[config.mk]
export PLATFORM = ihp-sg13g2
export DESIGN_NAME = seg_capture
export DESIGN_NICKNAME = d
export VERILOG_FILES = /design/src/rtl/seg_pkg.sv /design/src/rtl/seg7_to_hex.sv /design/src/rtl/seg_capture.sv
export SDC_FILE = /design/constraint.sdc
export NUM_CORES = 1
export LEC_CHECK = 0
export BUFFER_PORTS_ARGS = -buffer_cell sg13g2_buf_2
export CAP_MARGIN = 20
export CELL_PAD_IN_SITES_DETAIL_PLACEMENT = 2
export CELL_PAD_IN_SITES_GLOBAL_PLACEMENT = 2
export CORE_MARGIN = 22
export CORE_UTILIZATION = 44
export CTS_BUF_LIST = sg13g2_buf_8
export DETAILED_ROUTE_END_ITERATION = 6
export HOLD_SLACK_MARGIN = 0.03
export PLACE_DENSITY = 0.86
export SLEW_MARGIN = 20
export SYNTH_ARGS = -nofsm -noshare
export SYNTH_HDL_FRONTEND = slang
export SYNTH_SLANG_ARGS = --single-unit
export TNS_END_PERCENT = 20
[constraint.sdc]
create_clock -name clk -period 4 [get_ports clk]
set_input_delay 0.2 -clock clk [delete_from_list [all_inputs] [get_ports clk]]
set_output_delay 0.2 -clock clk [all_outputs]
set_load 0.02 [all_outputs]
[src/rtl/seg_pkg.sv]
// Shared constants and types for the seven-segment capture block:
// active-low segment codes for hex digits 0..F, the all-off pattern, and parameter defaults.
package seg_pkg;

  localparam int NDIG_DEF   = 4;
  localparam int STABLE_DEF = 3;

  localparam logic [6:0] SEG_BLANK = 7'h7F;

  localparam logic [6:0] SEG_0 = 7'h40;
  localparam logic [6:0] SEG_1 = 7'h79;
  localparam logic [6:0] SEG_2 = 7'h24;
  localparam logic [6:0] SEG_3 = 7'h30;
  localparam logic [6:0] SEG_4 = 7'h19;
  localparam logic [6:0] SEG_5 = 7'h12;
  localparam logic [6:0] SEG_6 = 7'h02;
  localparam logic [6:0] SEG_7 = 7'h78;
  localparam logic [6:0] SEG_8 = 7'h00;
  localparam logic [6:0] SEG_9 = 7'h10;
  localparam logic [6:0] SEG_A = 7'h08;
  localparam logic [6:0] SEG_B = 7'h03;
  localparam logic [6:0] SEG_C = 7'h46;
  localparam logic [6:0] SEG_D = 7'h21;
  localparam logic [6:0] SEG_E = 7'h06;
  localparam logic [6:0] SEG_F = 7'h0E;

  // Indexed by the hex value each pattern represents.
  localparam logic [6:0] SEG_CODES [16] = '{
    SEG_0, SEG_1, SEG_2, SEG_3, SEG_4, SEG_5, SEG_6, SEG_7,
    SEG_8, SEG_9, SEG_A, SEG_B, SEG_C, SEG_D, SEG_E, SEG_F
  };

  typedef struct packed {
    logic       legal;
    logic       is_blank;
    logic [3:0] value;
  } seg_dec_t;

endpackage

[src/rtl/seg7_to_hex.sv]
// Combinational decoder from an active-low 7-segment pattern to {legal, is_blank, value}.
module seg7_to_hex
  import seg_pkg::*;
(
  input  logic [6:0] i_seg,
  output seg_dec_t   o_dec
);

  always_comb begin
    // NOTE: default every field first so no path leaves o_dec unassigned (no latch).
    o_dec          = '0;
    o_dec.is_blank = (i_seg == SEG_BLANK);
    for (int i = 0; i < 16; i++) begin
      if (i_seg == SEG_CODES[i]) begin
        o_dec.legal = 1'b1;
        o_dec.value = 4'(i);
      end
    end
  end

endmodule

[src/rtl/seg_capture.sv]
// Captures a multiplexed 7-segment display into per-digit hex values with stability filtering.
// Optional feature: define SEG_CAPTURE_ERRCNT_EN to add the saturating 8-bit err_cnt output.
module seg_capture
  import seg_pkg::*;
#(
  parameter int NDIG   = NDIG_DEF,
  parameter int STABLE = STABLE_DEF
) (
  input  logic              clk,
  input  logic              rst_n,
  input  logic [6:0]        seg_in,
  input  logic [NDIG-1:0]   dig_en,
  input  logic              sample_vld,
  output logic [4*NDIG-1:0] hex_out,
  output logic [NDIG-1:0]   dig_valid,
  output logic [NDIG-1:0]   blank,
  output logic              upd,
`ifdef SEG_CAPTURE_ERRCNT_EN
  output logic [7:0]        err_cnt,
`endif
  output logic              err
);

  localparam logic [3:0] STABLE_C = 4'(STABLE);

  logic [6:0] r_cand [NDIG];
  logic [3:0] r_cnt  [NDIG];

  logic            w_accept;
  logic            w_bad_sample;
  logic [NDIG-1:0] w_match;
  logic [3:0]      w_next_cnt [NDIG];
  logic [NDIG-1:0] w_commit;
  logic            w_commit_any;
  logic            w_err_set;
  seg_dec_t        w_dec;

  seg7_to_hex u_dec (
    .i_seg (seg_in),
    .o_dec (w_dec)
  );

  assign w_accept     = sample_vld &  $onehot(dig_en);
  assign w_bad_sample = sample_vld & ~$onehot(dig_en);

  // Commit only on the transition into STABLE; a saturated repeat keeps the count without firing.
  always_comb begin
    for (int d = 0; d < NDIG; d++) begin
      w_match[d]    = (seg_in == r_cand[d]);
      w_next_cnt[d] = 4'd1;
      if (w_match[d])
        w_next_cnt[d] = (r_cnt[d] == STABLE_C) ? r_cnt[d] : r_cnt[d] + 4'd1;
      w_commit[d] = w_accept & dig_en[d] & (w_next_cnt[d] == STABLE_C) &
                    (~w_match[d] | (r_cnt[d] != STABLE_C));
    end
  end

  assign w_commit_any = |w_commit;
  assign w_err_set    = w_bad_sample | (w_commit_any & ~w_dec.legal & ~w_dec.is_blank);

  always_ff @(posedge clk) begin
    if (!rst_n) begin
      hex_out   <= '0;
      dig_valid <= '0;
      blank     <= '1;
      upd       <= 1'b0;
      err       <= 1'b0;
      // NOTE: the candidate/count arrays are architectural state, so they are reset explicitly.
      for (int d = 0; d < NDIG; d++) begin
        r_cand[d] <= SEG_BLANK;
        r_cnt[d]  <= '0;
      end
    end else begin
      // NOTE: non-blocking throughout so every register sees pre-edge values.
      upd <= w_commit_any;
      err <= w_err_set;
      for (int d = 0; d < NDIG; d++) begin
        if (w_accept && dig_en[d]) begin
          r_cand[d] <= seg_in;
          r_cnt[d]  <= w_next_cnt[d];
        end
        if (w_commit[d]) begin
          if (w_dec.legal) begin
            hex_out[4*d +: 4] <= w_dec.value;
            dig_valid[d]      <= 1'b1;
            blank[d]          <= 1'b0;
          end else begin
            dig_valid[d] <= 1'b0;
            blank[d]     <= w_dec.is_blank;
          end
        end
      end
    end
  end

`ifdef SEG_CAPTURE_ERRCNT_EN
  logic [7:0] r_err_cnt;

  always_ff @(posedge clk) begin
    if (!rst_n)
      r_err_cnt <= '0;
    else if (w_err_set && r_err_cnt != 8'hFF)
      r_err_cnt <= r_err_cnt + 8'd1;
  end

  assign err_cnt = r_err_cnt;
`endif

endmodule

# [Yosys cells after proc, flatten, opt, wreduce, memory -nomap -nowiden]
# Memory sizes are Yosys's and may differ from the RTL's.
# Cells that the tools add are included.
[totals] ff_bits=26 wordCells=164 ram_bits=44 memories=2 output_inout_bits=26
[op_classes] n_reduce_logical=10 bitwise_logic=36 eq_ne=33 n_mux=62 addsub=7
[mem_list] name="r_cand" words=4 width=7 read_ports=4 rd_clocked_by_memory_dff=0 write_ports=4 line="seg_capture.sv:26" rtl="logic [6:0] r_cand [NDIG];"
[mem_list] name="r_cnt" words=4 width=4 read_ports=4 rd_clocked_by_memory_dff=0 write_ports=4 line="seg_capture.sv:27" rtl="logic [3:0] r_cnt [NDIG];"
[ops] cell="$mux W4" count=20
[ops] cell="$eq A7 B7 Y1 const B" count=5
[ops] cell="$eq A4 B2 Y1 const B" count=8
[ops] cell="$mux W1" count=32
[ops] cell="$eq A7 B7 Y1" count=4
[ops] cell="$mux W7" count=4
[ops] cell="$eq A7 B5 Y1 const B" count=3
[ops] cell="$eq A7 B6 Y1 const B" count=3
[ops] cell="$add A4 B1 Y4 const B" count=4
[ops] cell="$and A1 B1 Y1" count=16
[ops] cell="$ne A4 B2 Y1 const B" count=4
[ops] cell="$eq A7 B2 Y1 const B" count=2
[ops] cell="$eq A7 B4 Y1 const B" count=2
[ops] cell="$or A1 B1 Y1" count=13
[ops] cell="$mux W3" count=4
[ops] cell="$reduce_and A2 Y1" count=4
[ops] cell="$eq A7 B3 Y1 const B" count=1
[ops] cell="$logic_not A7 Y1" count=1
[ops] cell="$not A1 Y1" count=7
[ops] cell="$add A1 B1 Y2" count=2
[ops] cell="$logic_and A1 B1 Y1" count=4
[ops] cell="$mux W2" count=2
[ops] cell="$reduce_or A4 Y1" count=1
[ops] cell="$add A2 B2 Y3" count=1
[ops] cell="$eq A3 B1 Y1 const B" count=1

# [Depth between registers and ports, before layout]
# Gate-level depths: netlist (run 1).
[logic_depth] depth_word=21 mapped_depth=8 mapped_depth_nobuf=6

# [By module]
# Synthesis (run 1) repeated with hierarchy kept, for this count alone.
[unflattened] hier_cells=497 area_unflattened_um2=7696.6
[modules_own_cells] module="seg_capture" seq_area_each_um2=3429.2 n_inst=1 cells_each=429 area_each_um2=6891.1
[modules_own_cells] module="seg7_to_hex" seq_area_each_um2=0.0 n_inst=1 cells_each=68 area_each_um2=805.5

# [Worst setup path before layout (run 1)]
# OpenSTA, ideal clock, no wires.
[synth_timing] path_kind="input -> register" startpoint="in dig_en[0]" endpoint="reg hex_out[4]" required_time_ps=3878 n_path_buf=1 path_stages=7 arrival_ps=1284 setup_time_ps=122 slack_ps=2594 path_cell_list="buf_8 > nand2b_2 > nor4_2 > nand4_1 > nor4_2 > nor2b_2 > mux2_1"
[synth_between] elab_chain_cells=8
[synth_lines] element="start: declaration" line="seg_capture.sv:12" rtl="input logic [NDIG-1:0] dig_en,"
[synth_lines] element="$add A1 B1 Y2 (implied by the code)" line="seg_capture.sv:43" rtl="assign w_accept = sample_vld & $onehot(dig_en);"
[synth_lines] element="$add A2 B2 Y3 (implied by the code)" line="seg_capture.sv:43"
[synth_lines] element="$eq A3 B1 Y1" line="seg_capture.sv:43"
[synth_lines] element="$and A1 B1 Y1" line="seg_capture.sv:43"
[synth_lines] element="$and A1 B1 Y1 (3 in a row)" line="seg_capture.sv:53" rtl="w_commit[d] = w_accept & dig_en[d] & (w_next_cnt[d] == STABLE_C) &"
[synth_lines] element="$reduce_and A2 Y1 (no line)"
[synth_lines] element="end signal: indexed assignment" line="seg_capture.sv:84" rtl="hex_out[4*d +: 4] <= w_dec.value;"
[synth_lines] element="end: declaration" line="seg_capture.sv:14" rtl="output logic [4*NDIG-1:0] hex_out,"
# No other way between the ends.
# A chain may end at the register's enable or synchronous reset.

==> results of run 1 <==
-- worst max-delay path, delay by kind of cell, from the launching register on --
family,cells,cell delay (ps)
xor gates and xnor gates,1,100
DFF,1,180
muxes,1,190
and+or+nand+nor,4,1220
-- power groups by stage --
stage	Clock, mW	Combinational, mW	Sequential [mW]
6_report	0.528	0.0918	0.916
5_1_grt	0.569	0.103	0.916
4_1_cts	0.538	0.0902	0.916
3_5_place_dp	0	0.0885	0.924
3_3_place_gp	0	0.0858	0.924
2_1_floorplan	0	0.0725	0.923
-- worst paths after layout --
check,end,startpoint,slack [ps],depth (start not counted)
setup / recovery,hex_out[3],r_cand[0][3],2190,6
hold / removal,r_cnt[2][0],rst_n,210,3
setup reg to reg,hex_out[3],r_cand[0][3],2190,6
hold reg to reg,r_cnt[2][2],r_cnt[2][3],310,2
-- cells by family (layout without fill, tap and decap cells) --
kind of cell / after synthesis / after routing / share of synthesized area
xor+xnor: 30 / 30 / 0.0565
flops: 70 / 70 / 0.445
mux: 17 / 17 / 0.0400
compound gates: 53 / 53 / 0.0661
buf+inv: 53 / 116 / 0.0733
simple gates: 269 / 269 / 0.318
other cells: 1 / 70 / 0.000942
-- sequential cells by signal (all words and copies together), names as in the netlist --
register / cells
blank: 4
dig_valid: 4
err: 1
hex_out: 16
r_cand: 28
r_cnt: 16
upd: 1
-- Yosys cell counts, drive strengths merged (5+ instances only) --
cell and n:
nand2b 12, buf 38, a21oi 24, xnor2 19
mux2 17, nor4 15, and3 5, and2 28
a22oi 11, nand4 15, nand2 86, nor2b 8
dfrbpq 70, inv 15, o21ai 16, nand3 43
xor2 11, nor3 10, nor2 34
-- per-stage QoR --
step,area (um2),power (mW)
floorplan,8200,0.995
global placement,8330,1.01
detailed placement,8330,1.01
CTS,8790,1.54
global route,8790,1.59
finish,8790,1.54
-- layout make-up --
class | instances | area [um2] | share of cell area
multi-input cells | 369 | 3700 | 0.421
flip-flops and latches | 70 | 3430 | 0.390
repair buffers | 74 | 608 | 0.0692
tie cells | 70 | 508 | 0.0578
clock buffers | 17 | 401 | 0.0456
inverters | 15 | 87.1 | 0.00991
clock inverters | 10 | 54.4 | 0.00619
-- cell usage in the layout (no fill, tap or decap), types with 7 or more instances in the layout --
master,synthesis,final
nand2_1,86,86
nand3_1,43,43
nor3_1,9,9
dfrbpq_1,70,70
nand4_1,15,15
buf_2,2,39
nand2b_1,11,11
a21oi_1,24,24
o21ai_1,16,16
buf_8,9,17
inv_1,14,24
nor4_2,7,7
buf_1,20,35
nor4_1,8,8
xor2_1,11,11
a22oi_1,11,11
xnor2_1,19,19
and2_1,28,28
tiehi,1,70
nor2_1,34,34
mux2_1,17,17
-- metal layers --
| layer | up-vias | share of wire | wire length, um |
|---|---|---|---|
| Metal3 | 78 | 0.44 | 7910 |
| Metal5 | - | 0.0031 | 57 |
| Metal4 | 8 | 0.029 | 520 |
| Metal2 | 1785 | 0.53 | 9630 |
| Metal1 | 1908 | - | - |
==> run_results.csv, run 1 <==
group,metric,value,unit
outcome,status,"finished, violations left",
outcome,violations,"fanout limit",
global_routing,grt_max_degree,17,
clocking,clk_pin_slew_worst_paths,30,ps
timing,holdWs,208,ps
critical_path,cpMaxStageDelayCell,"nand4_1",
timing,fin_crit_sh,0.453,
pwr,p_per_area,175,mW/mm2
detailed_routing,antenna_left,0,
timing,slew_viol_final,0,
critical_path,cp_max_fo,6,
pwr,p_leak,531,nW
global_routing,grt_pass1_vias,4195,
synth,syn_inst,493,
placed_design,io_buffers,39,
synth,yosys_warnings,1,
floorplan,die_w,176,um
floorplan,io_pins,40,
placed_design,place_inst,598,
synth,synth_cell_types,37,
synth,ys_ff_latch,70,
clocking,clock_sinks,70,
detailed_routing,num_vias,3779,
pwr,clkPwrFrac,0.344,
timing,drv_fanout,1,
synth,yosysTopAreaCellShare,0.445,
clocking,ctsResizeCount,0,
pwr,power_frac_comb,0.060,
clocking,cts_max_level,4,
timing,slew_headroom,0.827,
timing,hold_violations,0,
synth,avgSynthCellArea,15.6,um2
clocking,cts_setup_buffers,0,
pwr,p_seq_frac,0.596,
critical_path,critPathCaptureType,"flop",
clocking,clock_latency,230,ps
final_layout,drive_gt1_frac,0.114,
floorplan,coreArea,0.0170,mm2
critical_path,crit_path_cell_trace,"xor2_1 -> nor4_1 -> nand4_1 -> nor4_2 -> nand2b_1 -> mux2_1",
detailed_routing,drt_pass1_iterations,4,
floorplan,die_area,0.0311,mm2
final_layout,area_delta_synth_final,14.1,%
clocking,ctsHoldBuffers,0,
floorplan,n_tap_cell,0,
run,drv_cap,0,
clocking,cts_buffers,17,
global_routing,antenna_found_initial,0,
synth,yosys-top-cells-area,"dfrbpq_1 45%, nand2_1 8.1%, nand3_1 5.1%, mux2_1 4.0%, xnor2_1 3.6%",
global_routing,metal2_usage,0.209,
clocking,cts_buffer_depth,2,
global_routing,grt_pass1_wl,29.1,mm
critical_path,cp.required,4110,ps
placed_design,pre_cts_ws,1970,ps
final_layout,n_fill_cell,1123,
global_routing,grt_util_metal3,0.128,
detailed_routing,drc_errors,0,
global_routing,grt-busiest-layer,"Metal2",
floorplan,start_util,0.454,
timing,skew,6.04,ps
final_layout,fin_nets,631,
detailed_routing,viasPerCell,6.05,
critical_path,slowest_delay,400,ps
synth,synthFlopType,"dfrbpq_1",
timing,setup_slack,2190,ps
pwr,ir_worst_vdd,0.00386,V
final_layout,final_util,0.518,
synth,ys_seq_area_frac,0.445,
final_layout,diodes,0,
global_routing,grt_overflow_total,0,
clocking,cts-root-buf,"buf_8",
hold_path,min_path_type,"primary input to flop",
global_routing,grt_use_total,0.0819,
clocking,cts_tree,"built",
final_layout,final_cell_count_no_fill,625,
timing,period_needed,1810,ps
pwr,switchingPower,0.278,mW
floorplan,core.rowCount,34,
global_routing,gr-usage-metal4,0,
timing,tightest_slew,434,ps
timing,rsz0062_at_grt,"false",
placed_design,dp_hpwl,13.4,mm
pwr,p_int,1.26,mW
timing,fin_setup_tns,0,ps
synth,synthesis.area,0.00770,mm2
placed_design,place.gp.congestion,0.492,
floorplan,chipHeight,176,um
pwr,switching_share,0.181,
detailed_routing,wl_per_cell,29.0,um
detailed_routing,drt_iter0_markers,163,
timing,setup_violations,0,
detailed_routing,drt-total-wl,18.1,mm
synth,yosysTopAreaCell,"dfrbpq_1",
critical_path,cp_data_arrival_time,1920,ps
critical_path,critical_path_class,"flop to flop",
timing,max_freq,552,MHz
critical_path,start_kind,"flop",
(Power assumes the default switching activity.)
==> inputs of run 2 (changes only) <==
--- a/config.mk
+++ b/config.mk
@@ -10,11 +10,11 @@
 export CELL_PAD_IN_SITES_DETAIL_PLACEMENT = 2
 export CELL_PAD_IN_SITES_GLOBAL_PLACEMENT = 2
 export CORE_MARGIN = 22
-export CORE_UTILIZATION = 44
+export CORE_UTILIZATION = 37
 export CTS_BUF_LIST = sg13g2_buf_8
 export DETAILED_ROUTE_END_ITERATION = 6
 export HOLD_SLACK_MARGIN = 0.03
-export PLACE_DENSITY = 0.86
+export PLACE_DENSITY = 0.77
 export SLEW_MARGIN = 20
 export SYNTH_ARGS = -nofsm -noshare
 export SYNTH_HDL_FRONTEND = slang
==> constraint.sdc (replaced) <==
create_clock -name clk -period 1.6 [get_ports clk]
set_input_delay 0.08 -clock clk [delete_from_list [all_inputs] [get_ports clk]]
set_output_delay 0.08 -clock clk [all_outputs]
set_load 0.02 [all_outputs]
==> run 2 against run 1 <==
Against the previous run: highest routed layer is now Metal4; non-clock buffer count increased by 25; largest power group unchanged; largest cell class unchanged; the flow still finishes with violations (fanout limit); worst hold slack worse by 130 ps; total power increased to 2.5 times the previous value; clock skew is 2.8 ps lower; fmax grew 25%.
==> run_results.csv, run 2 (same netlist as run 1, synthesis figures left out) <==
group,metric,value,unit
outcome,status,"finished, violations left",
outcome,violations,"fanout limit",
run,drv_cap,0,
global_routing,grt_max_degree,17,
final_layout,area_delta_synth_final,16.9,%
global_routing,grt_use_total,0.0687,
detailed_routing,drt_pass1_iterations,4,
hold_path,worstHoldStart,"sample_vld",
timing,rsz0062_at_grt,"false",
critical_path,critical_path_class,"flop to flop",
placed_design,place_inst,622,
clocking,cts_tree,"built",
hold_path,min_path_type,"primary input to flop",
detailed_routing,drt_iter0_markers,122,
timing,period_needed,1450,ps
global_routing,antenna_found_initial,0,
floorplan,die_area,0.0354,mm2
timing,setup_violations,0,
detailed_routing,drc_errors,0,
final_layout,final_cell_count_no_fill,650,
detailed_routing,drt-total-wl,17.7,mm
detailed_routing,antenna_left,0,
pwr,p_int,3.15,mW
timing,fin_setup_tns,0,ps
floorplan,chipHeight,188,um
clocking,cts-root-buf,"buf_8",
timing,slew_viol_final,0,
critical_path,cp_data_arrival_time,1540,ps
final_layout,largest_reg_flops,28,
timing,fin_crit_sh,0.904,
pwr,switchingPower,0.688,mW
timing,holdWs,79.9,ps
clocking,cts_buffers,17,
detailed_routing,wl_per_cell,27.3,um
final_layout,fin_nets,656,
detailed_routing,num_vias,3726,
floorplan,n_tap_cell,0,
pwr,p_per_area,427,mW/mm2
clocking,clock_latency,230,ps
clocking,ctsHoldBuffers,0,
final_layout,final_util,0.447,
critical_path,startpoint,"r_cand[0][0]",
final_layout,top_register,"r_cand",
final_layout,regArea,0.00343,mm2
final_layout,diodes,0,
floorplan,core.rowCount,37,
floorplan,start_util,0.382,
floorplan,die_w,188,um
placed_design,place.gp.congestion,0.514,
clocking,clock_sinks,70,
floorplan,coreArea,0.0201,mm2
timing,skew,3.22,ps
pwr,power_frac_comb,0.063,
pwr,ir_worst_vdd,0.00677,V
final_layout,top_regs,"r_cand x28, hex_out x16, r_cnt x16",
detailed_routing,viasPerCell,5.73,
pwr,p_leak,719,nW
timing,drv_fanout,1,
final_layout,final_cell_mix,"86 x nand2_1, 70 x dfrbpq_1, 70 x tiehi, 51 x buf_1, 46 x buf_2",
timing,max_freq,692,MHz
placed_design,dp_hpwl,13.8,mm
global_routing,grt_overflow_total,0,
clocking,cts_max_level,4,
critical_path,cp.required,1690,ps
clocking,cts_buffer_depth,2,
final_layout,drive_gt1_frac,0.123,
timing,tightest_slew,324,ps
critical_path,critPathCaptureType,"flop",
global_routing,grt_pass1_vias,4139,
critical_path,cp_max_fo,3,
clocking,clk_pin_slew_worst_paths,30,ps
timing,slew_headroom,0.871,
final_layout,final_common_cell,"nand2_1",
floorplan,io_pins,40,
final_layout,multi_input_comb_area,0.00370,mm2
pwr,p_seq_frac,0.596,
pwr,clkPwrFrac,0.341,
global_routing,grt_pass1_wl,28.2,mm
critical_path,regToRegStartpoint,"r_cand[0][0]",
timing,hold_violations,0,
pwr,switching_share,0.179,
final_layout,n_fill_cell,1363,
placed_design,io_buffers,39,
critical_path,start_kind,"flop",
[run 2: critical path: stages, from the launching register on]
cell and delay, ps:
dfrbpq_1 190, xor2_1 100, nor4_1 230, nand4_1 140, buf_2 120, nor4_2 180
buf_1 160, nor4_1 90, o21ai_1 110
[run 2: layout make-up]
type                       count  share of cell area
clock buffer                  17              0.0445
timing repair buffer          99              0.0917
inverter                      15             0.00967
sequential                    70               0.381
tie                           70              0.0564
multi-input combinational    369               0.411
clock inverter                10             0.00604
[run 2: repair_timing]
| item | in CTS | in global routing |
|---|---|---|
| gates resized for setup | 0 | 0 |
| setup endpoints to repair | 0 | 8 |
| setup buffers | 0 | 1 |
[run 2: metal layers]
metal   track usage  wire length, um  up-vias
Metal1            -                -     1962
Metal2        0.169             9640     1737
Metal3        0.112             7960       27
Metal4            0              133        0
Metal5            0                0        -
[run 2: path summary, 6_finish.rpt]
check | slack [ps] | cells past startpoint | end
setup / recovery | 150 | 8 | err
hold / removal | 80 | 3 | err
setup reg to reg | 150 | 8 | err
hold reg to reg | 310 | 2 | r_cnt[1][1]
[run 2: per-stage QoR]
step	worst slack, ps	total power, mW	area (um2)
global placement	88.9	2.54	8540
detailed placement	16.8	2.55	8540
global route	50.6	3.98	9010
CTS	46.4	3.88	9000
floorplan	298	2.49	8200
finish	154	3.84	9010
[run 2: power groups by stage]
stage | combinational, mW | sequential [mW] | clock (mW)
6_report | 0.241 | 2.29 | 1.31
5_1_grt | 0.271 | 2.29 | 1.42
4_1_cts | 0.240 | 2.29 | 1.35
3_5_place_dp | 0.238 | 2.31 | 0
3_3_place_gp | 0.230 | 2.31 | 0
2_1_floorplan | 0.181 | 2.31 | 0
==> inputs of run 3 (changes only) <==
--- a/config.mk
+++ b/config.mk
@@ -5,7 +5,7 @@
 export SDC_FILE = /design/constraint.sdc
 export NUM_CORES = 1
 export LEC_CHECK = 0
-export BUFFER_PORTS_ARGS = -buffer_cell sg13g2_buf_2
+export BUFFER_PORTS_ARGS = -buffer_cell sg13g2_buf_4
 export CAP_MARGIN = 20
 export CELL_PAD_IN_SITES_DETAIL_PLACEMENT = 2
 export CELL_PAD_IN_SITES_GLOBAL_PLACEMENT = 2
@@ -15,6 +15,7 @@
 export DETAILED_ROUTE_END_ITERATION = 6
 export HOLD_SLACK_MARGIN = 0.03
 export PLACE_DENSITY = 0.77
+export RECOVER_POWER = 50
 export SLEW_MARGIN = 20
 export SYNTH_ARGS = -nofsm -noshare
 export SYNTH_HDL_FRONTEND = slang
==> run 3 against run 2 <==
Against the previous run: the flow still finishes with violations (fanout limit); global-route usage grew 0.16 points; register-to-register slack is essentially flat; final cell count shrank 0.31%; die area is the same; non-clock buffer count shrank 2; clock power is essentially flat; critical path depth shrank 1; sequential power is essentially flat; via count grew 0.83%; routed wire length grew 2.0%; clock skew grew 6.7 ps; clock-buffer cell count is the same.
==> run_results.csv, run 3 (same netlist as run 1, synthesis figures left out) <==
group,metric,value,unit
final_layout,drive_gt1_frac,0.0849,
placed_design,dp_hpwl,13.9,mm
timing,drv_fanout,1,
pwr,ir_worst_vdd,0.00764,V
floorplan,die_w,188,um
detailed_routing,wl_per_cell,27.9,um
placed_design,placed_area,0.00875,mm2
detailed_routing,drt_iter0_markers,155,
final_layout,top_register,"r_cand",
critical_path,cp_num_buf_inv,1,
floorplan,n_tap_cell,0,
hold_path,min_path_type,"primary input to flop",
clocking,cts-root-buf,"buf_8",
clocking,ctsResizeCount,0,
critical_path,cpMaxStageDelayCell,"nand4_1",
critical_path,crit_path_cell_trace,"xor2_1 -> nor4_1 -> nand4_1 -> nor4_2 -> nand2b_1 -> buf_2 -> mux2_1",
pwr,p_leak,715,nW
detailed_routing,drt-total-wl,18.1,mm
floorplan,start_util,0.382,
final_layout,fin_nets,654,
detailed_routing,drt_pass1_iterations,4,
clocking,cts_max_level,4,
critical_path,crit_family,"simple AND/OR/NAND/NOR gates",
clocking,cts_tree,"built",
critical_path,start_kind,"flop",
floorplan,io_pins,40,
final_layout,final_cell_mix,"86 x nand2_1, 73 x buf_1, 70 x dfrbpq_1, 70 x tiehi, 43 x nand3_1",
pwr,p_per_area,429,mW/mm2
outcome,status,"finished, violations left",
detailed_routing,num_vias,3757,
critical_path,cp.required,1710,ps
timing,period_needed,1440,ps
global_routing,grt_use_total,0.0702,
detailed_routing,drc_errors,0,
floorplan,die_area,0.0354,mm2
timing,setup_violations,0,
critical_path,critPathCaptureType,"flop",
critical_path,slowest_delay,260,ps
critical_path,cp_max_fo,5,
pwr,power,3.87,mW
final_layout,area_delta_synth_final,17.1,%
critical_path,cp_data_arrival_time,1550,ps
critical_path,critical_path_class,"flop to flop",
final_layout,final_cell_area,0.00902,mm2
final_layout,final_common_cell,"nand2_1",
global_routing,grt_pass1_vias,4202,
timing,holdWs,69.7,ps
floorplan,coreArea,0.0201,mm2
global_routing,grt_overflow_total,0,
clocking,clock_latency,230,ps
final_layout,top_regs,"r_cand x28, hex_out x16, r_cnt x16",
clocking,cts_buffer_depth,2,
outcome,violations,"fanout limit",
detailed_routing,antenna_left,0,
global_routing,antenna_found_initial,0,
placed_design,place.gp.congestion,0.513,
timing,slew_headroom,0.863,
timing,tightest_slew,344,ps
final_layout,diodes,0,
timing,skew,9.90,ps
placed_design,io_buffers,39,
floorplan,core.rowCount,37,
global_routing,grt_pass1_wl,28.7,mm
run,drv_cap,0,
timing,max_freq,696,MHz
detailed_routing,viasPerCell,5.80,
timing,rsz0062_at_grt,"false",
clocking,clock_sinks,70,
floorplan,chipHeight,188,um
timing,slew_viol_final,0,
global_routing,grt_max_degree,17,
final_layout,largest_reg_flops,28,
clocking,cts_buffers,17,
timing,hold_violations,0,
timing,fin_setup_tns,0,ps
clocking,clk_pin_slew_worst_paths,30,ps
timing,fin_crit_sh,0.897,
run 3: cell types whose count changed in the layout (fill, tap and decap cells not counted), sizes merged:
| cell | previous run | this run |
|---|---|---|
| dlygate4sd3 | 0 | 1 |
| buf | 116 | 113 |
run 3: metrics by stage:
step | setup WS, ps | utilization | std cells
2_1_floorplan | 298 | - | 562
3_3_place_gp | 144 | 0.435 | 620
3_5_place_dp | 99.4 | 0.435 | 620
4_1_cts | 103 | 0.458 | 648
5_1_grt | 12.8 | 0.448 | 648
6_report | 164 | 0.448 | 648
run 3: final cells by class:
| cell class | instances | area [um2] |
|---|---|---|
| clock buffer | 17 | 401 |
| clock inverter | 10 | 54.4 |
| timing repair buffer | 97 | 840 |
| sequential | 70 | 3430 |
| tie | 70 | 508 |
| multi-input combinational | 369 | 3700 |
| inverter | 15 | 87.1 |
| fill | 1367 | 11100 |
run 3: metal layers:
layer	track usage	wire length, um	up-vias
Metal5	0	0	-
Metal4	0	401	0
Metal3	0.113	8230	54
Metal2	0.175	9440	1743
Metal1	-	-	1960
run 3: power breakdown:
part	total, mW	internal, mW	switching (mW)
logic	0.250	0.0894	0.160
registers	2.29	2.28	0.00825
clock network	1.33	0.791	0.540
run 3: worst paths after layout:
kind,slack (ps),cells after the start,end,from
hold reg to reg,300,2,dig_valid[0],dig_valid[0]
hold / removal,70,3,r_cand[0][3],seg_in[3]
setup reg to reg,160,7,hex_out[1],r_cand[0][3]
setup / recovery,160,7,hex_out[1],r_cand[0][3]
run 3: worst reg2reg max path: stages (launching register included):
cell,delay (ps)
dfrbpq_1,180
xor2_1,100
nor4_1,190
nand4_1,260
nor4_2,220
nand2b_1,90
buf_2,140
mux2_1,150
run 3: repair_timing:
action | 4_1_cts | 5_1_grt
endpoints found under the hold margin | 2 | 0
setup buffers | 0 | 0
endpoints found under the setup margin | 0 | 3
hold buffers | 1 | 0
